<file path="src/rtl/ls_mem_responder.sv">
// Serialises one load/store request into byte accesses on the single-port RAM bus.
// Load bytes are assembled little-endian and zero-extended; completion is a one-cycle pulse.
module ls_mem_responder #(
  parameter int unsigned ADDR_WIDTH = 32,
  parameter int unsigned DATA_WIDTH = 32
) (
  input  logic                  clk_in,
  input  logic                  rst_in,
  input  logic                  rdy_in,
  input  logic                  rdy_data_ls_in,
  input  logic                  wr_ls_in,
  input  logic [ADDR_WIDTH-1:0] addr_ls_in,
  input  logic [2:0]            len_ls_in,
  input  logic [DATA_WIDTH-1:0] data_s_ls_in,
  output logic [DATA_WIDTH-1:0] data_l_ls_out,
  output logic                  rdy_data_ls_out,
  input  logic                  refresh_rob_cdb_in,
  input  logic [7:0]            mem_din,
  output logic [7:0]            mem_dout,
  output logic [ADDR_WIDTH-1:0] mem_a,
  output logic                  mem_wr,
  input  logic                  io_buffer_full
);

  typedef enum logic [1:0] {StIdle, StRead, StWrite, StDone} state_e;

  state_e                state_q, state_d;
  logic [2:0]            cnt_q, cnt_d, len_q, len_d, len_n, k;
  logic [ADDR_WIDTH-1:0] addr_q, addr_d, addr_next, mem_a_q, mem_a_d;
  logic [DATA_WIDTH-1:0] data_q, data_d, res_q, res_d, res_cap, data_l_q, data_l_d;
  logic [7:0]            mem_dout_q, mem_dout_d, st_byte;
  logic                  mem_wr_q, mem_wr_d, pulse_q, pulse_d, wflush_q, wflush_d, io_stall;

  assign len_n     = (len_ls_in >= 3'd1 && len_ls_in <= 3'd4) ? len_ls_in : 3'd4;
  assign k         = cnt_q + 3'd1;
  assign addr_next = addr_q + ADDR_WIDTH'(k);
  assign st_byte   = data_q[{k[1:0], 3'b000} +: 8];
  assign io_stall  = (mem_a_q[17:16] == 2'b11) && io_buffer_full;

  always_comb begin
    res_cap = res_q;
    res_cap[{cnt_q[1:0], 3'b000} +: 8] = mem_din;
  end

  always_comb begin
    state_d    = state_q;
    cnt_d      = cnt_q;
    len_d      = len_q;
    addr_d     = addr_q;
    data_d     = data_q;
    res_d      = res_q;
    wflush_d   = wflush_q;
    mem_a_d    = mem_a_q;
    mem_dout_d = mem_dout_q;
    mem_wr_d   = 1'b0;
    pulse_d    = 1'b0;
    data_l_d   = data_l_q;
    if (!rdy_in) begin
      // Frozen cycle: keep a pending pulse; a dropped write strobe is re-issued later.
      pulse_d = pulse_q;
    end else begin
      unique case (state_q)
        StIdle: begin
          if (rdy_data_ls_in && !refresh_rob_cdb_in) begin
            addr_d   = addr_ls_in;
            len_d    = len_n;
            data_d   = data_s_ls_in;
            cnt_d    = 3'd0;
            res_d    = '0;
            wflush_d = 1'b0;
            mem_a_d  = addr_ls_in;
            if (wr_ls_in) begin
              state_d    = StWrite;
              mem_wr_d   = 1'b1;
              mem_dout_d = data_s_ls_in[7:0];
            end else begin
              state_d = StRead;
            end
          end
        end
        StRead: begin
          if (refresh_rob_cdb_in) begin
            state_d = StIdle;
          end else begin
            res_d = res_cap;
            cnt_d = k;
            if (k == len_q) begin
              data_l_d = res_cap;
              pulse_d  = 1'b1;
              state_d  = StDone;
            end else begin
              mem_a_d = addr_next;
            end
          end
        end
        StWrite: begin
          // A flushed store still drains, since it is already committed.
          if (refresh_rob_cdb_in) wflush_d = 1'b1;
          if (io_stall) begin
            mem_wr_d = 1'b0;
          end else if (!mem_wr_q) begin
            mem_wr_d = 1'b1;
          end else if (k == len_q) begin
            pulse_d = !(wflush_q || refresh_rob_cdb_in);
            state_d = StDone;
          end else begin
            cnt_d      = k;
            mem_a_d    = addr_next;
            mem_dout_d = st_byte;
            mem_wr_d   = 1'b1;
          end
        end
        StDone:  state_d = StIdle;
        default: state_d = StIdle;
      endcase
    end
  end

  always_ff @(posedge clk_in or negedge rst_in) begin
    if (!rst_in) begin
      state_q    <= StIdle;
      cnt_q      <= 3'd0;
      len_q      <= 3'd0;
      addr_q     <= '0;
      data_q     <= '0;
      res_q      <= '0;
      wflush_q   <= 1'b0;
      mem_a_q    <= '0;
      mem_dout_q <= 8'h00;
      mem_wr_q   <= 1'b0;
      pulse_q    <= 1'b0;
      data_l_q   <= '0;
    end else begin
      state_q    <= state_d;
      cnt_q      <= cnt_d;
      len_q      <= len_d;
      addr_q     <= addr_d;
      data_q     <= data_d;
      res_q      <= res_d;
      wflush_q   <= wflush_d;
      mem_a_q    <= mem_a_d;
      mem_dout_q <= mem_dout_d;
      mem_wr_q   <= mem_wr_d;
      pulse_q    <= pulse_d;
      data_l_q   <= data_l_d;
    end
  end

  assign mem_a           = mem_a_q;
  assign mem_dout        = mem_dout_q;
  assign mem_wr          = mem_wr_q;
  assign rdy_data_ls_out = pulse_q;
  assign data_l_ls_out   = data_l_q;

endmodule

</file>
<file path="config.mk">
export PLATFORM = asap7
export DESIGN_NAME = ls_mem_responder
export DESIGN_NICKNAME = d
export VERILOG_FILES = /design/src/rtl/ls_mem_responder.sv
export SDC_FILE = /design/constraint.sdc
export NUM_CORES = 1
export LEC_CHECK = 0
export CORE_MARGIN = 2.5
export CORE_UTILIZATION = 58
export CORNER = BC
export CTS_CLUSTER_SIZE = 28
export DETAILED_ROUTE_END_ITERATION = 7
export DONT_BUFFER_PORTS = 1
export PLACE_DENSITY = 0.79
export SETUP_SLACK_MARGIN = 40.0
export SKIP_LAST_GASP = 1
export SYNTH_ARGS = -nofsm -noshare
export SYNTH_HDL_FRONTEND = slang
export SYNTH_SLANG_ARGS = --single-unit
</file>
<file path="constraint.sdc">
# times in ps, capacitances in fF
create_clock -name clk_in -period 330 [get_ports clk_in]
set_input_delay 33 -clock clk_in [delete_from_list [all_inputs] [get_ports clk_in]]
set_output_delay 33 -clock clk_in [all_outputs]
set_load 5 [all_outputs]
</file>
==> results of run 1 <==
## stage by stage
step	util	setup slack, ps
CTS	0.727	20.3
global route	0.734	6.96
finish	0.734	16.2
global placement	0.630	17.3
floorplan	-	-17.4
detailed placement	0.630	13.3
## cells by family (layout without fill, tap and decap cells)
kind of cell,count (synthesis),in the layout
buf+inv,223,463
simple gates,299,299
other cells,1,179
compound gates,307,307
xor+xnor,22,22
fa+ha+maj,2,2
flops,179,179
## per-layer routing
layer  up-vias  GRT usage  share of wire
M1        4145          -              -
M2        6060      0.211           0.31
M3        1017      0.200           0.50
M4         108     0.0386           0.15
M5           0     0.0242          0.034
M6           0          0              0
M7           -          0              0
## flip-flops by register name, indices dropped and copies added (netlist names), 2 cells and up
| name | flops |
|---|---|
| len_q | 3 |
| data_q | 32 |
| cnt_q | 3 |
| data_l_ls_out | 32 |
| addr_q | 32 |
| res_q | 32 |
| state_q | 2 |
| mem_a | 32 |
| mem_dout | 8 |
## cells in the final DEF, fill, tap and decap left out, types with 17 or more instances in the layout
master and count:
AO21x1 139, BUFx10 17, AND3x1 63, AND2x2 23, BUFx2 228, BUFx3 35, OA21x2 54, DFFASRHQNx1 179
TIEHIx1 179, NAND2x1 69, OA211x2 30, OR3x1 25, INVx1 153, AO32x1 35, NOR2x1 61
## critical path, delay by kind of cell, from the launching register on
family	cells	cell delay, ps
AND/OR/NAND/NOR	5	121
flip-flops	1	51
adder cells (fa/ha/maj)	2	46
buffers and inverters	2	31
XOR/XNOR	1	23
AO/OA/AOI/OAI	1	24
## cell usage after synthesis
| master | instances | area (um2) |
|---|---|---|
| OR4x2 | 3 | 0.350 |
| BUFx2 | 51 | 3.72 |
| NOR2x1 | 62 | 5.42 |
| OA31x2 | 4 | 0.875 |
| AO22x1 | 1 | 0.131 |
| AND5x1 | 2 | 0.233 |
| AO21x2 | 1 | 0.102 |
| AO211x2 | 2 | 0.467 |
| AO32x1 | 35 | 4.08 |
| BUFx3 | 9 | 0.787 |
| OR5x1 | 8 | 0.933 |
| DFFASRHQNx1 | 179 | 67.9 |
| XOR2x2 | 16 | 2.57 |
| XNOR2x2 | 6 | 0.962 |
| OA222x2 | 7 | 1.22 |
| OA21x2 | 54 | 5.51 |
| NOR3x1 | 4 | 0.642 |
| OA211x2 | 30 | 3.50 |
| AO21x1 | 139 | 12.2 |
| AND2x2 | 26 | 2.27 |
| BUFx6f | 4 | 0.583 |
| OR2x4 | 1 | 0.117 |
| FAx1 | 2 | 0.408 |
| AO31x2 | 1 | 0.233 |
| AOI22x1 | 10 | 1.46 |
| AOI21x1 | 12 | 1.40 |
| NAND2x1 | 70 | 6.12 |
| AND4x1 | 8 | 0.816 |
| INVx1 | 155 | 6.78 |
| OA221x2 | 1 | 0.233 |
| BUFx4f | 4 | 0.467 |
| OR4x1 | 16 | 1.63 |
| AO221x1 | 4 | 0.583 |
| TIEHIx1 | 1 | 0.0437 |
| OR3x1 | 26 | 2.27 |
| AND3x1 | 63 | 5.51 |
| OR2x2 | 10 | 0.875 |
| OAI21x1 | 6 | 0.700 |
## power by group through the flow
| stage | logic (mW) | clock network, mW | registers [mW] |
|---|---|---|---|
| 6_report | 2.23 | 0.709 | 1.41 |
| 5_1_grt | 2.32 | 0.732 | 1.42 |
| 4_1_cts | 2.16 | 0.708 | 1.41 |
| 3_5_place_dp | 1.90 | 0 | 1.43 |
| 3_3_place_gp | 1.88 | 0 | 1.42 |
| 2_1_floorplan | 1.82 | 0 | 1.34 |
## worst max path at each step
stage | startpoint | end | slack, ps | depth (start not counted)
after floorplan | cnt_q[1] | mem_a[23] | -17 | 13
after global placement | cnt_q[1] | mem_a[20] | 17 | 8
after detailed placement | cnt_q[1] | mem_a[20] | 13 | 8
after CTS | cnt_q[0] | mem_a[23] | 20 | 11
after global routing | cnt_q[0] | mem_a[23] | 7 | 11
final | cnt_q[0] | mem_a[23] | 16 | 11
## layout make-up
cell class                      count  area [um2]  share of cell area
Clock buffer                       21        4.14              0.0233
Clock inverter                     11        1.27             0.00715
Inverter                          155        6.81              0.0384
Multi-Input combinational cell    630        64.5               0.363
Sequential cell                   179        67.9               0.382
Tap cell                          114        3.32              0.0187
Tie cell                          179        7.83              0.0441
Timing Repair Buffer              276        21.8               0.123
## repair_timing
| item | 4_1_cts | 5_1_grt |
|---|---|---|
| hold buffers | 224 | 4 |
| endpoints found under the setup margin | 72 | 41 |
| setup buffers | 13 | 9 |
| hold endpoints to repair | 355 | 6 |
| pin swaps | 16 | 16 |
==> impl_metrics.env, run 1 <==
export IMPL_m2_length_mm=1.10
export IMPL_htreeDepth=4
export IMPL_drt_iter0_markers=352
export IMPL_stdcell_count=1565
export IMPL_min_period_ps=314
export IMPL_drc=0
export IMPL_synth_xor_area_share=0.0245
export IMPL_cp_arrival_ps=362
export IMPL_fmaxAchievable_mhz=3190
export IMPL_drv_cap=0
export IMPL_clkSinkCount=179
export IMPL_worstPathMaxFanout=3
export IMPL_p_clk_frac=0.163
export IMPL_fillers=1132
export IMPL_synth_fa_ha_area_frac=0.00283
export IMPL_start_util=0.596
export IMPL_avgRoutedWirePerCell_um=2.26
export IMPL_worstMarginPinSlew_ps=559
export IMPL_r2r_cells=11
export IMPL_routed_wl_m4_um=544
export IMPL_end_kind="flop"
export IMPL_wl_mm=3.54
export IMPL_violations="hold timing, slew limit"
export IMPL_post_route_period_util=0.951
export IMPL_clk_pin_slew_worst_paths_ps=17
export IMPL_setup_viol=0
export IMPL_critPathKind="flop to flop"
export IMPL_p_sw_mw=1.75
export IMPL_core_area_um2=242
export IMPL_cts_path_max_buffers=2
export IMPL_viasPerCell=7.24
export IMPL_yosysUniqueCellTypes=38
export IMPL_hp_class="input pin to async pin"
export IMPL_cp_required_ps=378
export IMPL_power_per_cell_area_mw_per_mm2=24500
export IMPL_syn_area_um2=144
export IMPL_yosysSeqAreaShare=0.471
export IMPL_num_antenna_cells=0
export IMPL_slew_headroom=-0.747
export IMPL_leakagePower_nw=93.0
export IMPL_num_vias=11330
export IMPL_boundaryPins=156
export IMPL_hold_violations=1
export IMPL_r2r_slack_ps=16
export IMPL_setup_tns_ps=0
export IMPL_grt_overflow=0
export IMPL_clock_latency_ps=65
export IMPL_seq_power_share=0.324
export IMPL_synthCells=1033
export IMPL_grt_start_max_net_pins=180
export IMPL_place_hpwl_mm=2.39
export IMPL_sw_frac_of_total=0.402
export IMPL_yosysWarningCount=1
export IMPL_die_x_um=20.8
export IMPL_nets=1522
export IMPL_first_pass_iters=4
export IMPL_synth_simple_area_share=0.189
export IMPL_drive_gt1_frac=0.328
export IMPL_fin_skew_ps=5.08
export IMPL_avgSynthCellArea_um2=0.139
export IMPL_dp_cells=1283
export IMPL_wl_m3_mm=1.78
export IMPL_ant_nets=0
export IMPL_start_kind="flop"
export IMPL_synth_compound_area_frac=0.227
export IMPL_holdWs_ps=-3.07
export IMPL_rsz0062_at_grt="yes"
export IMPL_status="finished, violations left"
export IMPL_grt_pass1_vias=10209
export IMPL_timing_rr_end="mem_a[23]"
export IMPL_final_area_um2=177
export IMPL_ys_ff_latch=179
export IMPL_peakVddDrop_mv=7.98
export IMPL_drv_slew=124
export IMPL_combinationalPowerShare=0.513
export IMPL_p_int_mw=2.60
export IMPL_die_h_um=20.8
export IMPL_grt_pass1_wl_mm=5.49
export IMPL_cpMaxStageDelayCell="DFFASRHQNx1"
export IMPL_area_growth_pct=23.2
export IMPL_rows=57
export IMPL_synth_comb_area_leader="compound AO/OA/AOI/OAI gates"
export IMPL_dieArea_um2=431
export IMPL_clock_root_buffer="BUFx4"
export IMPL_crit_chain="BUFx3 -> AND2x4 -> OR2x2 -> FAx1 -> FAx1 -> INVx1 -> OR5x1 -> OR4x2 -> OR2x2 -> XOR2x2 -> OA222x2"
export IMPL_rr_startpoint="cnt_q[0]"
export IMPL_port_buffers=0
export IMPL_gp_congestion=0.569
export IMPL_power_total_mw=4.35
export IMPL_cts_tree="built"
export IMPL_slowest_delay_ps=51
export IMPL_place_area_um2=152
export IMPL_grt_use_total=0.0970
export IMPL_cts_buffers=17
Power figures use the tool's default switching activity.
==> run 2: changes to the inputs <==
Settings changed: GPL_TIMING_DRIVEN set to 0.
==> impl_metrics.env, run 2 (synthesis results as in run 1) <==
export IMPL_status="finished, violations left"
export IMPL_violations="hold timing, setup timing"
export IMPL_drc=0
export IMPL_drive_gt1_frac=0.346
export IMPL_cts_tree="built"
export IMPL_post_place_ws_ps=-43.2
export IMPL_crit_start="cnt_q[1]"
export IMPL_p_int_mw=2.66
export IMPL_hold_violations=3
export IMPL_dieArea_um2=431
export IMPL_final_util=0.746
export IMPL_viasPerCell=7.41
export IMPL_sw_frac_of_total=0.402
export IMPL_cts_path_max_buffers=2
export IMPL_setup_viol=11
export IMPL_place_hpwl_mm=2.63
export IMPL_die_x_um=20.8
export IMPL_clock_root_buffer="BUFx4"
export IMPL_rr_startpoint="cnt_q[1]"
export IMPL_dp_cells=1325
export IMPL_num_vias=11901
export IMPL_final_cell_mix="275 x BUFx2, 179 x DFFASRHQNx1, 179 x TIEHIx1"
export IMPL_stdcell_count=1607
export IMPL_p_clk_frac=0.156
export IMPL_grt_use_total=0.104
export IMPL_end_kind="flop"
export IMPL_die_h_um=20.8
export IMPL_setup_tns_ps=-87.7
export IMPL_finalWorstSetupSlack_ps=-16.2
export IMPL_clk_pin_slew_worst_paths_ps=14
export IMPL_hp_class="input pin to async pin"
export IMPL_rows=57
export IMPL_start_kind="flop"
export IMPL_wl_mm=3.84
export IMPL_critPathKind="flop to flop"
export IMPL_clkSinkCount=179
export IMPL_gp_congestion=0.577
export IMPL_min_period_ps=346
export IMPL_fin_skew_ps=7.61
export IMPL_p_sw_mw=1.79
export IMPL_drt_iter0_markers=370
export IMPL_avgRoutedWirePerCell_um=2.39
export IMPL_grt_pass1_wl_mm=5.80
export IMPL_cp_required_ps=378
export IMPL_port_buffers=0
export IMPL_final_common_cell="BUFx2"
export IMPL_nets=1565
export IMPL_grt_start_max_net_pins=180
export IMPL_seq_power_share=0.307
export IMPL_boundaryPins=156
export IMPL_power_total_mw=4.44
export IMPL_peakVddDrop_mv=8.99
export IMPL_leakagePower_nw=95.0
export IMPL_combinationalPowerShare=0.537
export IMPL_num_antenna_cells=0
export IMPL_grt_overflow=0
export IMPL_worstMarginPinSlew_ps=297
export IMPL_clock_latency_ps=66
export IMPL_drv_slew=0
export IMPL_ant_nets=0
export IMPL_drv_cap=0
export IMPL_worstPathMaxFanout=8
export IMPL_post_route_period_util=1.05
export IMPL_htreeDepth=4
export IMPL_place_area_um2=156
export IMPL_power_per_cell_area_mw_per_mm2=24600
export IMPL_rsz0062_at_grt="yes"
export IMPL_holdWs_ps=-5.93
export IMPL_grt_pass1_vias=10588
export IMPL_cp_arrival_ps=395
export IMPL_cts_buffers=17
export IMPL_core_area_um2=242
export IMPL_fmaxAchievable_mhz=2890
export IMPL_area_growth_pct=25.2
export IMPL_first_pass_iters=4
export IMPL_start_util=0.596
export IMPL_slew_headroom=0.0710
export IMPL_final_area_um2=180
[run 2: final timing paths]
| path | end | slack [ps] | cells past startpoint |
|---|---|---|---|
| hold / removal | mem_a[24] | -6 | 3 |
| setup reg to reg | mem_a[27] | -16 | 14 |
| min in group clk_in | mem_wr | 2 | 4 |
| setup / recovery | mem_a[27] | -16 | 14 |
| hold reg to reg | mem_a[20] | 39 | 1 |
| max in group asynchronous | rdy_data_ls_out | 233 | 3 |
[run 2: routing by layer]
layer	wire length [um]	vias to the layer above	GRT usage
M1	-	4230	-
M2	1140	6377	0.214
M3	1960	1140	0.221
M4	601	146	0.0461
M5	131	4	0.0264
M6	0	4	0
M7	4	-	0
[run 2: power by group through the flow]
stage	clock network, mW	logic (mW)	registers [mW]
floorplan	0	1.82	1.34
global placement	0	2.02	1.37
detailed placement	0	2.04	1.37
CTS	0.688	2.33	1.36
global route	0.713	2.46	1.38
finish	0.691	2.39	1.37
[run 2: final cells by class]
| cell class | instances | area, um2 |
|---|---|---|
| Clock inverter | 9 | 0.816 |
| Clock buffer | 22 | 4.21 |
| Buffer | 68 | 6.04 |
| Inverter | 155 | 6.85 |
| Sequential cell | 179 | 67.9 |
| Tap cell | 114 | 3.32 |
| Tie cell | 179 | 7.83 |
| Multi-Input combinational cell | 630 | 64.3 |
| Timing Repair Buffer | 251 | 19.1 |
| Fill cell | 1139 | 61.5 |
[run 2: what timing repair did]
action                                  4_1_cts  5_1_grt
setup buffers                                18        5
endpoints found under the setup margin       30       28
hold endpoints to repair                    355       10
hold buffers                                221        7
pin swaps                                    23       21
[run 2: critical path, stage by stage (launching register included)]
cell and delay [ps]:
DFFASRHQNx1 46, BUFx6f 18, BUFx12f 13, AND2x4 13, BUFx6f 12, OR2x2 15, FAx1 23, FAx1 35
INVx1 14, OR5x1 35, BUFx6f 19, OR4x1 28, XOR2x2 24, AO21x1 15, OA21x2 16
==> run 3: changes to the inputs <==
Settings changed: CAP_MARGIN set to 20, HOLD_SLACK_MARGIN set to 12.0, MAX_ROUTING_LAYER set to M5.
==> impl_metrics.env, run 3 (synthesis results as in run 1) <==
export IMPL_power_total_mw=4.52
export IMPL_cts_buffers=17
export IMPL_drc=0
export IMPL_die_h_um=20.8
export IMPL_multiInputGateArea_um2=64.3
export IMPL_cpMaxStageDelayCell="DFFASRHQNx1"
export IMPL_avgRoutedWirePerCell_um=2.40
export IMPL_clk_pin_slew_worst_paths_ps=16
export IMPL_slew_headroom=-0.00308
export IMPL_final_cell_mix="361 x BUFx2, 179 x DFFASRHQNx1, 179 x TIEHIx1"
export IMPL_cts_path_max_buffers=2
export IMPL_num_antenna_cells=0
export IMPL_gp_congestion=0.647
export IMPL_die_x_um=20.8
export IMPL_cp_required_ps=378
export IMPL_drv_cap=0
export IMPL_viasPerCell=7.26
export IMPL_finalWorstSetupSlack_ps=-18.4
export IMPL_grt_start_max_net_pins=171
export IMPL_boundaryPins=156
export IMPL_hp_class="input pin to async pin"
export IMPL_core_area_um2=242
export IMPL_rows=57
export IMPL_drive_gt1_frac=0.381
export IMPL_ant_nets=0
export IMPL_crit_chain="BUFx6f -> BUFx12f -> AND2x4 -> BUFx6f -> OR2x2 -> FAx1 -> FAx1 -> INVx1 -> OR5x1 -> BUFx6f -> OR4x1 -> XOR2x2 -> AO21x1 -> OA21x2"
export IMPL_drv_slew=7
export IMPL_wl_mm=4.05
export IMPL_cp_arrival_ps=396
export IMPL_rsz0062_at_grt="yes"
export IMPL_place_hpwl_mm=2.63
export IMPL_power_per_cell_area_mw_per_mm2=24200
export IMPL_clkSinkCount=179
export IMPL_fin_skew_ps=7.26
export IMPL_seq_area_um2=67.9
export IMPL_cts_tree="built"
export IMPL_place_area_um2=156
export IMPL_slowest_delay_ps=46
export IMPL_start_util=0.596
export IMPL_final_util=0.771
export IMPL_hold_violations=0
export IMPL_critPathKind="flop to flop"
export IMPL_grt_use_total=0.141
export IMPL_worstMarginPinSlew_ps=321
export IMPL_dieArea_um2=431
export IMPL_min_period_ps=348
export IMPL_first_pass_iters=4
export IMPL_post_route_period_util=1.06
export IMPL_leakagePower_nw=98.8
export IMPL_clock_latency_ps=66
export IMPL_status="finished, violations left"
export IMPL_start_kind="flop"
export IMPL_end_kind="flop"
export IMPL_clock_root_buffer="BUFx4"
export IMPL_grt_pass1_wl_mm=6.01
export IMPL_violations="slew limit, setup timing"
export IMPL_final_common_cell="BUFx2"
export IMPL_crit_cells=14
export IMPL_htreeDepth=4
export IMPL_drt_iter0_markers=303
export IMPL_final_area_um2=187
export IMPL_grt_pass1_vias=10890
export IMPL_fmaxAchievable_mhz=2870
export IMPL_worstPathMaxFanout=8
export IMPL_setup_viol=11
export IMPL_path_delay_family="simple AND/OR/NAND/NOR gates"
export IMPL_num_vias=12284
export IMPL_nets=1650
export IMPL_area_growth_pct=29.5
export IMPL_r2r_cells=14
export IMPL_peakVddDrop_mv=9.07
export IMPL_critPathBufInv=5
export IMPL_port_buffers=0
export IMPL_cp_common_cell="BUFx6f"
export IMPL_grt_overflow=0
export IMPL_fillers=1059
==> run 3: cell types whose count changed in the layout (fill, tap and decap cells not counted), sizes merged <==
| cell | previous run | this run |
|---|---|---|
| BUF | 341 | 426 |
==> run 3: report_power, final <==
part / internal, mW / switching, mW
clock: 0.372 / 0.320
combinational: 1.20 / 1.26
sequential: 1.13 / 0.235
total: 2.70 / 1.82
==> run 3: path summary, 6_finish.rpt <==
path,slack [ps],start,end
worst max register to register,-18,cnt_q[1],mem_a[27]
max in group asynchronous,218,rst_in,data_l_ls_out[21]
worst min-delay path,9,rst_in,addr_q[14]
min in group clk_in,13,addr_ls_in[30],mem_a[30]
worst min register to register,39,mem_a[22],mem_a[22]
worst max-delay path,-18,cnt_q[1],mem_a[27]
==> run 3: per-layer routing <==
| layer | GRT usage | vias to the layer above | routed length, um |
|---|---|---|---|
| M1 | - | 4400 | - |
| M2 | 0.222 | 6508 | 1140 |
| M3 | 0.231 | 1224 | 2100 |
| M4 | 0.0449 | 152 | 654 |
| M5 | 0.0270 | 0 | 156 |
| M6 | - | 0 | 0 |
| M7 | - | - | 0 |
==> run 3: through the flow <==
step	hold WS, ps	setup slack (ps)	cells	TNS, ps
3_3_place_gp	26.4	-39.6	1325	-335
2_1_floorplan	16.1	-17.4	1211	-61.5
3_5_place_dp	25.7	-43.3	1325	-386
5_1_grt	2.91	-24.1	1692	-205
4_1_cts	-8.57	-11.4	1651	-50.0
6_report	8.86	-18.4	1692	-106
==> run 3: repair_timing <==
action                                  in CTS  in global routing
hold buffers                               277                 37
endpoints found under the setup margin      30                 28
hold endpoints to repair                   357                 25
setup buffers                               18                  4
pin swaps                                   23                 21
gates cloned                                 0                  0
==> run 3: tightest hold or removal path: cells and delay by family <==
kind                   cells  cell delay [ps]
buffers and inverters      4               63
==> run 3: area by class of cell <==
type | instances | area share
well taps | 114 | 0.0178
plain buffers | 68 | 0.0324
inverters | 155 | 0.0367
clock inverters | 9 | 0.00438
repair buffers | 336 | 0.135
clock buffers | 22 | 0.0226
flip-flops and latches | 179 | 0.364
multi-input cells | 630 | 0.345
tie cells | 179 | 0.0420
